===== config.mk =====
export PLATFORM = asap7
export DESIGN_NAME = dcache_port_arbiter_flat
export DESIGN_NICKNAME = d
export VERILOG_FILES = /design/src/rtl/dcache_port_arbiter_if.sv /design/src/rtl/dcache_port_arbiter.sv /design/src/flat_wrapper.sv
export SDC_FILE = /design/constraint.sdc
export NUM_CORES = 1
export LEC_CHECK = 0
export BUFFER_PORTS_ARGS = -buffer_cell BUFx3_ASAP7_75t_R
export CORE_MARGIN = 1
export CORE_UTILIZATION = 35
export CORNER = BC
export CTS_CLUSTER_SIZE = 20
export DETAILED_ROUTE_END_ITERATION = 7
export PLACE_DENSITY = 0.59
export SLEW_MARGIN = 10
export SYNTH_ARGS = -nofsm -noshare
export SYNTH_HDL_FRONTEND = slang
export SYNTH_SLANG_ARGS = --single-unit

===== constraint.sdc =====
# times in ps, capacitances in fF
create_clock -name clk -period 454 [get_ports clk]
set_input_delay 0 -clock clk [delete_from_list [all_inputs] [get_ports clk]]
set_output_delay 0 -clock clk [all_outputs]
set_load 0.5 [all_outputs]

===== src/rtl/dcache_port_arbiter_if.sv =====
`default_nettype none
// ============================================================================
// Module      : dcache_port_arbiter_if
// Description : Bundle of the two master request ports and the cache port
//               seen by dcache_port_arbiter.
// Revision    : 1.0 - initial release
// ============================================================================
interface dcache_port_arbiter_if;
    // master 0 (core load/store unit)
    logic        m0_req;
    logic        m0_we;
    logic [3:0]  m0_mask;
    logic [7:0]  m0_addr;
    logic [31:0] m0_wdata;
    logic        m0_ack;
    logic [31:0] m0_rdata;
    logic        m0_err;
    // master 1 (debug/DMA port)
    logic        m1_req;
    logic        m1_we;
    logic [3:0]  m1_mask;
    logic [7:0]  m1_addr;
    logic [31:0] m1_wdata;
    logic        m1_ack;
    logic [31:0] m1_rdata;
    logic        m1_err;
    // cache side
    logic        c_request;
    logic        c_we;
    logic        c_re;
    logic [3:0]  c_mask;
    logic [7:0]  c_address;
    logic [31:0] c_data_in;
    logic        c_valid;
    logic [31:0] c_data_out;

    modport slave (
        input  m0_req, m0_we, m0_mask, m0_addr, m0_wdata,
        input  m1_req, m1_we, m1_mask, m1_addr, m1_wdata,
        output m0_ack, m0_rdata, m0_err,
        output m1_ack, m1_rdata, m1_err,
        output c_request, c_we, c_re, c_mask, c_address, c_data_in,
        input  c_valid, c_data_out
    );

    modport master (
        output m0_req, m0_we, m0_mask, m0_addr, m0_wdata,
        output m1_req, m1_we, m1_mask, m1_addr, m1_wdata,
        input  m0_ack, m0_rdata, m0_err,
        input  m1_ack, m1_rdata, m1_err,
        input  c_request, c_we, c_re, c_mask, c_address, c_data_in,
        output c_valid, c_data_out
    );
endinterface
`default_nettype wire


===== src/rtl/dcache_port_arbiter.sv =====
`default_nettype none
// ============================================================================
// Module      : dcache_port_arbiter
// Description : Round-robin two-master arbiter and sequencer for the
//               single-ported data cache, with a completion watchdog.
// Revision    : 1.0 - initial release
// ============================================================================
module dcache_port_arbiter #(
    parameter int TIMEOUT = 16,
    parameter int CNT_W   = 5
) (
    input wire                   clk,
    input wire                   rst,
    dcache_port_arbiter_if.slave bus
);
    typedef enum logic [1:0] {
        S_IDLE  = 2'd0,
        S_ISSUE = 2'd1,
        S_WAIT  = 2'd2,
        S_RESP  = 2'd3
    } state_t;

    localparam logic [CNT_W-1:0] CNT_LAST = CNT_W'(TIMEOUT - 1);

    state_t            state_q, state_d;
    logic              prio_q, prio_d;
    logic              owner_q, owner_d;
    logic              we_q, we_d;
    logic [3:0]        mask_q, mask_d;
    logic [7:0]        addr_q, addr_d;
    logic [31:0]       wdata_q, wdata_d;
    logic [CNT_W-1:0]  cnt_q, cnt_d;
    logic              err_q, err_d;
    logic [31:0]       rdata0_q, rdata0_d;
    logic [31:0]       rdata1_q, rdata1_d;

    logic              w_resp;
    logic              w_busy;

    always_ff @(posedge clk) begin
        if (rst) begin
            state_q  <= S_IDLE;
            prio_q   <= 1'b0;
            owner_q  <= 1'b0;
            we_q     <= 1'b0;
            mask_q   <= 4'h0;
            addr_q   <= 8'h00;
            wdata_q  <= 32'h0;
            cnt_q    <= '0;
            err_q    <= 1'b0;
            rdata0_q <= 32'h0;
            rdata1_q <= 32'h0;
        end else begin
            state_q  <= state_d;
            prio_q   <= prio_d;
            owner_q  <= owner_d;
            we_q     <= we_d;
            mask_q   <= mask_d;
            addr_q   <= addr_d;
            wdata_q  <= wdata_d;
            cnt_q    <= cnt_d;
            err_q    <= err_d;
            rdata0_q <= rdata0_d;
            rdata1_q <= rdata1_d;
        end
    end

    always_comb begin
        state_d  = state_q;
        prio_d   = prio_q;
        owner_d  = owner_q;
        we_d     = we_q;
        mask_d   = mask_q;
        addr_d   = addr_q;
        wdata_d  = wdata_q;
        cnt_d    = cnt_q;
        err_d    = err_q;
        rdata0_d = rdata0_q;
        rdata1_d = rdata1_q;

        case (state_q)
            S_IDLE: begin
                if (bus.m0_req || bus.m1_req) begin
                    // a lone requester wins outright; prio only breaks ties
                    owner_d = (bus.m0_req && bus.m1_req) ? prio_q : bus.m1_req;
                    we_d    = owner_d ? bus.m1_we    : bus.m0_we;
                    mask_d  = owner_d ? bus.m1_mask  : bus.m0_mask;
                    addr_d  = owner_d ? bus.m1_addr  : bus.m0_addr;
                    wdata_d = owner_d ? bus.m1_wdata : bus.m0_wdata;
                    state_d = S_ISSUE;
                end
            end
            S_ISSUE: begin
                cnt_d   = '0;
                state_d = S_WAIT;
            end
            S_WAIT: begin
                if (bus.c_valid) begin
                    err_d = 1'b0;
                    if (!we_q) begin
                        if (owner_q) rdata1_d = bus.c_data_out;
                        else         rdata0_d = bus.c_data_out;
                    end
                    state_d = S_RESP;
                end else if (cnt_q == CNT_LAST) begin
                    err_d = 1'b1;
                    if (owner_q) rdata1_d = 32'h0;
                    else         rdata0_d = 32'h0;
                    state_d = S_RESP;
                end else begin
                    cnt_d = cnt_q + 1'b1;
                end
            end
            S_RESP: begin
                prio_d  = ~owner_q;
                state_d = S_IDLE;
            end
            default: state_d = S_IDLE;
        endcase
    end

    // cache-side outputs depend only on state and latched fields
    assign w_resp = (state_q == S_RESP);
    assign w_busy = (state_q == S_ISSUE) || (state_q == S_WAIT);

    assign bus.m0_ack    = w_resp & ~owner_q;
    assign bus.m1_ack    = w_resp &  owner_q;
    assign bus.m0_err    = w_resp & ~owner_q & err_q;
    assign bus.m1_err    = w_resp &  owner_q & err_q;
    assign bus.m0_rdata  = rdata0_q;
    assign bus.m1_rdata  = rdata1_q;

    assign bus.c_request = (state_q == S_ISSUE);
    assign bus.c_we      = w_busy &  we_q;
    assign bus.c_re      = w_busy & ~we_q;
    assign bus.c_mask    = mask_q;
    assign bus.c_address = addr_q;
    assign bus.c_data_in = wdata_q;
endmodule
`default_nettype wire

===== src/flat_wrapper.sv =====
// flat-port wrapper written by rule: the top's interface ports become plain ports
module dcache_port_arbiter_flat 
#(
    parameter int TIMEOUT = 16,
    parameter int CNT_W   = 5
)
  (clk, rst, bus_m0_req, bus_m0_we, bus_m0_mask, bus_m0_addr, bus_m0_wdata, bus_m1_req, bus_m1_we, bus_m1_mask, bus_m1_addr, bus_m1_wdata, bus_m0_ack, bus_m0_rdata, bus_m0_err, bus_m1_ack, bus_m1_rdata, bus_m1_err, bus_c_request, bus_c_we, bus_c_re, bus_c_mask, bus_c_address, bus_c_data_in, bus_c_valid, bus_c_data_out);
  dcache_port_arbiter_if bus_i ();
  input wire clk;
  input wire rst;
  input wire logic [$bits(bus_i.m0_req)-1:0] bus_m0_req;
  input wire logic [$bits(bus_i.m0_we)-1:0] bus_m0_we;
  input wire logic [$bits(bus_i.m0_mask)-1:0] bus_m0_mask;
  input wire logic [$bits(bus_i.m0_addr)-1:0] bus_m0_addr;
  input wire logic [$bits(bus_i.m0_wdata)-1:0] bus_m0_wdata;
  input wire logic [$bits(bus_i.m1_req)-1:0] bus_m1_req;
  input wire logic [$bits(bus_i.m1_we)-1:0] bus_m1_we;
  input wire logic [$bits(bus_i.m1_mask)-1:0] bus_m1_mask;
  input wire logic [$bits(bus_i.m1_addr)-1:0] bus_m1_addr;
  input wire logic [$bits(bus_i.m1_wdata)-1:0] bus_m1_wdata;
  output wire logic [$bits(bus_i.m0_ack)-1:0] bus_m0_ack;
  output wire logic [$bits(bus_i.m0_rdata)-1:0] bus_m0_rdata;
  output wire logic [$bits(bus_i.m0_err)-1:0] bus_m0_err;
  output wire logic [$bits(bus_i.m1_ack)-1:0] bus_m1_ack;
  output wire logic [$bits(bus_i.m1_rdata)-1:0] bus_m1_rdata;
  output wire logic [$bits(bus_i.m1_err)-1:0] bus_m1_err;
  output wire logic [$bits(bus_i.c_request)-1:0] bus_c_request;
  output wire logic [$bits(bus_i.c_we)-1:0] bus_c_we;
  output wire logic [$bits(bus_i.c_re)-1:0] bus_c_re;
  output wire logic [$bits(bus_i.c_mask)-1:0] bus_c_mask;
  output wire logic [$bits(bus_i.c_address)-1:0] bus_c_address;
  output wire logic [$bits(bus_i.c_data_in)-1:0] bus_c_data_in;
  input wire logic [$bits(bus_i.c_valid)-1:0] bus_c_valid;
  input wire logic [$bits(bus_i.c_data_out)-1:0] bus_c_data_out;
  assign bus_i.m0_req = bus_m0_req;
  assign bus_i.m0_we = bus_m0_we;
  assign bus_i.m0_mask = bus_m0_mask;
  assign bus_i.m0_addr = bus_m0_addr;
  assign bus_i.m0_wdata = bus_m0_wdata;
  assign bus_i.m1_req = bus_m1_req;
  assign bus_i.m1_we = bus_m1_we;
  assign bus_i.m1_mask = bus_m1_mask;
  assign bus_i.m1_addr = bus_m1_addr;
  assign bus_i.m1_wdata = bus_m1_wdata;
  assign bus_m0_ack = bus_i.m0_ack;
  assign bus_m0_rdata = bus_i.m0_rdata;
  assign bus_m0_err = bus_i.m0_err;
  assign bus_m1_ack = bus_i.m1_ack;
  assign bus_m1_rdata = bus_i.m1_rdata;
  assign bus_m1_err = bus_i.m1_err;
  assign bus_c_request = bus_i.c_request;
  assign bus_c_we = bus_i.c_we;
  assign bus_c_re = bus_i.c_re;
  assign bus_c_mask = bus_i.c_mask;
  assign bus_c_address = bus_i.c_address;
  assign bus_c_data_in = bus_i.c_data_in;
  assign bus_i.c_valid = bus_c_valid;
  assign bus_i.c_data_out = bus_c_data_out;
  dcache_port_arbiter #(.TIMEOUT(TIMEOUT), .CNT_W(CNT_W)) u_core (.clk(clk), .rst(rst), .bus(bus_i));
endmodule

=== After elaboration in Yosys (flattened, before gate mapping) ===
Cells that the tools add are included.
W data, S select, Z words.

* Input bits: 127
* RAM bits: 0
* Bits in read-only memories: 0
* Latch bits: 0
* Logic and storage cells: 65
* Register bits: 119
* Output and inout bits: 115
* Memories kept: 0

* $add $sub $neg: 1
* Shift-type cells: 0
* Multiplexer cells: 24
* Bitwise logic cells: 8
* Multipliers: 0
* Div/mod/pow operators: 0
* Order comparisons: 0
* Equality and inequality tests: 9
* Reductions and logical operators: 12

{| class="wikitable"
|+ Operators with widths
! kind !! number
|-
| $mux W32 || 11
|-
| $mux W5 || 2
|-
| $pmux W5 S2 || 1
|-
| $mux W8 || 1
|-
| $pmux W2 S4 || 1
|-
| $reduce_and A4 Y1 || 2
|-
| $and A1 B1 Y1 || 6
|-
| $mux W2 || 3
|-
| $ne A2 B2 Y1 const B || 3
|-
| $reduce_and A2 Y1 || 3
|-
| $add A5 B1 Y5 const B || 1
|-
| $eq A5 B4 Y1 const B || 1
|-
| $eq A2 B2 Y1 const B || 2
|-
| $mux W1 || 4
|-
| $mux W4 || 1
|-
| $reduce_bool A2 Y1 || 2
|-
| $ne A3 B2 Y1 const B || 1
|-
| $reduce_and A3 Y1 || 1
|-
| $eq A2 B1 Y1 const B || 1
|-
| $logic_not A2 Y1 || 1
|-
| $logic_or A1 B1 Y1 || 2
|-
| $ne A2 B1 Y1 const B || 1
|-
| $not A1 Y1 || 2
|-
| $logic_and A1 B1 Y1 || 1
|}

=== Logic depth before layout (Yosys ltp) ===
* Depth in word-level cells: 4
* Gate-level depth with buffers: 8
* Gate-level depth less buffers: 5

=== Worst setup path before layout ===
No wires, ideal clock.

* Path type: register -> register
* From: register u_core.state_q[1]
* To: register u_core.rdata1_q[28] (netlist: u_core.bus.m1_rdata[28])
* Required time: 438.9 ps
* Data arrival time: 169.1 ps
* Buffers on the path: 3
* Period minus slack after synthesis: 184.1 ps
* Cell stages (with the launch flop): 9
* Path slack: 269.9 ps
* Setup time: 15.1 ps
* Cells stage by stage: DFFHQNx1 > BUFx6f > INVx5 > AND3x1 > AO32x2 > BUFx12f > BUFx12f > AND3x1 > AO21x2

* Longest elaborated chain between the ends: 2

{| class="wikitable"
|+ Ends and longest elaborated chain
! item !! line !! text
|-
| start: declaration || dcache_port_arbiter.sv:25 || <nowiki>state_t state_q, state_d;</nowiki>
|-
| start signal: assignment || dcache_port_arbiter.sv:54 || <nowiki>state_q <= state_d;</nowiki>
|-
| $eq A2 B2 Y1 || dcache_port_arbiter.sv:81 || <nowiki>case (state_q)</nowiki>
|-
| $reduce_and A4 Y1 (no source line) || n/a ||
|-
| end signal: assignment || dcache_port_arbiter.sv:64 || <nowiki>rdata1_q <= rdata1_d;</nowiki>
|-
| end: declaration || dcache_port_arbiter.sv:35 || <nowiki>logic [31:0] rdata1_q, rdata1_d;</nowiki>
|}

Every way passes these cells.
A chain may end at the register's enable or synchronous reset.

=== Final worst setup path ===
* From: register u_core.state_q[0]
* To: register u_core.wdata_q[4] (netlist: u_core.bus.c_data_in[4])

* Longest elaborated chain between the ends: 2

{| class="wikitable"
|+ Ends and longest elaborated chain
! item !! line !! text
|-
| $logic_not A2 Y1 || dcache_port_arbiter.sv:81 ||
|-
| $reduce_and A2 Y1 (no source line) || n/a ||
|-
| end signal: assignment || dcache_port_arbiter.sv:60 || <nowiki>wdata_q <= wdata_d;</nowiki>
|-
| end: declaration || dcache_port_arbiter.sv:31 || <nowiki>logic [31:0] wdata_q, wdata_d;</nowiki>
|}

Every way passes these cells.

==> summary.md <==
| Metric | Value |
|---|---|
| Via count | `~8200` |
| FP Rows | `58` |
| Remaining Overflow, GRT | `0` |
| Final Skew | `about 4.3 ps` |
| Fillers | `between 1000 and 1500` |
| CTS Buffer Depth | `2` |
| CP arrival | `between 300 and 400 ps` |
| Io pins | `about 240` |
| Internal reg-to-reg setup slack | `182 ps` |
| Die ar. | `between 300 and 400 sq um` |
| Syn_nets | `roughly 880` |
| GP Congestion | `~0.54` |
| Sum Neg Setup Slack | `0 ps` |
| Max IR drop VDD | `between 0.002 and 0.003 V` |
| Synth cell types | `30` |
| Top_reg_cell synth | `DFFHQNx1` |
| Cts bufs inserted | `17` |
| Reg2Reg Depth | `6` |
| Crit path time final | `about 270 ps` |
| Postcts setup bufs | `0` |
| Cells after Synth | `750` |
| Final wirelength | `2421 microns` |
| Number of global-route vias before repair | `slightly below 8000` |
| Multi-input logic area | `roughly 43 sq um` |
| DR pass1 iterations | `4` |
| Initial core utilization | `35.69%` |
| Port Buffers | `roughly 240` |
| Area Overhead vs Synth | `52.13%` |
| RSZ-0062 raised after global routing | `false` |
| MaxCap Viol Count | `0` |
| Worst slew margin | `a little under a quarter` |
| Hold Path Origin | `bus_c_data_out[10]` |
| R2R Path End | `u_core.bus.c_data_in[4]` |
| CTS tree | `built` |
| WL/cell | `approximately 1.8 microns` |
| WL M2 | `952 microns` |
| Hold path depth | `6` |
| Max-slew violation count | `0` |
| CP max FO | `between 40 and 50` |
| Final Hold Fails | `0` |
| Final setup violation count | `0` |
| Drt initial violations | `about 110` |
| Core ar. | `around 250 sq um` |
| Total number of yosys warnings | `1` |
| Avg Synthesized Cell Area | `0.1179 sq um` |
| Share of cells above drive strength 1 | `58.57%` |
| Post-Syn Area | `about 90 sq um` |
| Worst setup path category | `reg -> reg` |
| CP Launch Type | `flip-flop` |
| Least-Margin Pin Slew | `244.5 ps` |
| Chip Height | `17.90 microns` |
| Number of clock sinks | `roughly 120` |
| Synth Register Bits | `119` |
| Vias per Instance | `approximately 6` |
| CTS root buf | `BUFx4` |
| Ant diodes | `0` |
| Clk slew on worst S/H paths | `12 ps` |
| Htree depth | `4` |
| Seq. cell area | `roughly 35 sq um` |
| Reg-to-Reg Start | `u_core.state_q[0]` |
| Final period utilization | `59.97%` |
| Final Power | `around 1.3 mW` |
| WL M4 | `about 320 microns` |
| Worst-Skew Late Latency | `roughly 62 ps` |
| Fin nets | `around 1400` |
| GRT Util Overall | `approximately 9%` |
| Die Wd | `17.90 microns` |
| PostCTS Resize Cnt | `0` |
| Post-synthesis async set-or-reset flop share | `0%` |
| Antenna-violating nets left | `0` |
| Endpoint class of the critical path | `flip-flop` |
| First-pass GRT wire length | `between 3000 and 4000 microns` |
| DRC | `0` |
| Worst endpoint required time | `between 500 and 600 ps` |
| Hold Path Class | `in -> reg` |
| Status | `complete, no violations` |
| Worst Hold End | `u_core.bus.m1_rdata[10]` |
| Worst hold slack | `approximately 0.86 ps` |
| Post-synthesis sequential area ratio | `39.24%` |
| F_max | `roughly 3700 MHz` |
| Largest net degree at the start of global routing | `about 80` |
| Pwr Density | `approximately 9300 nW/um^2` |
| M3 wire length | `1065 microns` |
| DP HPWL | `about 1500 microns` |
| Cell leakage power | `between 90 and 100 nW` |
metal layers:
layer  GRT usage (%)  share of wire [%]
M2             19.43                 39
M3             16.42                 44
M4             5.734                 13
M5             2.630                3.6
M6                 0                  0
M7                 0                  0
synthesized netlist by cell type (2+ instances only):
cell type  instances  area (sq um)
BUFx6f             2        0.2916
BUFx2             50         3.645
OA21x2             2        0.2041
AND3x1            97         8.486
OA211x2           46         5.365
INVx1            115         5.030
NAND2x1           50         4.374
AO21x1            52         4.549
OR2x2              3        0.2624
AO21x2            60         6.124
NOR2x1            74         6.474
AND2x2            50         4.374
BUFx12f            7         1.837
OR3x1              6        0.5249
DFFHQNx1         119         34.70
AOI21x1            2        0.2333
INVx2              2        0.1166
metrics by stage:
step / util, % / worst slack (ps) / instance area (sq um) / instances
final: 54.30 / 181.7 / 134.5 / 1371
after global routing: 54.30 / 175.3 / 134.5 / 1371
after CTS: 52.36 / 194.8 / 129.7 / 1305
after detailed placement: 43.53 / 205.2 / 107.8 / 1054
after global placement: 43.41 / 205.3 / 107.6 / 1052
after floorplan: - / 269.9 / 88.44 / 750
flip-flops by register name, indices dropped and copies added (netlist names):
| name | flops |
|---|---|
| u_core.bus.c_mask | 4 |
| u_core.state_q | 2 |
| u_core.bus.c_data_in | 32 |
| u_core.cnt_q | 5 |
| u_core.err_q | 1 |
| u_core.owner_q | 1 |
| u_core.bus.m0_rdata | 32 |
| u_core.prio_q | 1 |
| u_core.bus.c_address | 8 |
| u_core.we_q | 1 |
| u_core.bus.m1_rdata | 32 |
report_power, final:
group          switching (mW)  internal [mW]  total [mW]
Sequential             0.0199          0.432       0.452
Clock                   0.174          0.348       0.522
Combinational           0.110          0.172       0.282
Total                   0.304          0.952        1.26
logic make-up after synthesis:
group,after synthesis,synth area share [%]
flops,119,39.24
buf+inv,178,12.56
simple gates,283,28.09
compound gates,168,19.75
xor+xnor,2,0.3627
critical path: stages, from the launching register on:
cell,delay [ps]
DFFHQNx1,50
INVx1,17
OR3x2,70
BUFx6f,46
NAND2x1,16
OA211x2,21
BUFx2,13
placed cells by master, fill, tap and decap left out, types with 2 or more instances in the layout:
master	Yosys	layout
OA211x2	46	46
BUFx12	0	4
OR2x2	3	3
DFFHQNx1	119	119
NOR2x1	74	74
INVx1	115	115
AO21x2	60	60
BUFx4f	0	2
BUFx6f	2	3
AND2x2	50	50
AOI21x1	2	2
INVx2	2	2
AND3x1	97	97
BUFx3	1	245
BUFx2	50	289
OA21x2	2	2
BUFx10	0	16
NAND2x1	50	50
BUFx24	0	2
AO21x1	52	52
INVx3	0	3
OR3x1	6	5
final cells by class:
cell class,instances,share of cell area [%]
Multi-Input combinational cell,453,31.70
Clock buffer,28,4.183
Clock inverter,3,0.1625
Timing Repair Buffer,534,31.75
Sequential cell,119,25.79
Inverter,118,3.901
Tap cell,116,2.514
worst max path at each step:
stage / cells past startpoint / slack (ps) / endpoint / startpoint
2_1_floorplan: 8 / 270 / u_core.bus.m1_rdata[28] / u_core.state_q[1]
3_3_place_gp: 5 / 205 / u_core.bus.c_data_in[4] / u_core.state_q[1]
3_5_place_dp: 5 / 205 / u_core.bus.c_data_in[4] / u_core.state_q[0]
4_1_cts: 6 / 195 / u_core.bus.c_data_in[12] / u_core.state_q[0]
5_1_grt: 6 / 175 / u_core.bus.c_data_in[4] / u_core.state_q[0]
6_report: 6 / 182 / u_core.bus.c_data_in[4] / u_core.state_q[0]
what timing repair did:
| item | in CTS | in global routing |
|---|---|---|
| hold buffers | 220 | 66 |
| setup endpoints to repair | 0 | 0 |
| endpoints found under the hold margin | 117 | 40 |
(Power assumes the default switching activity.)
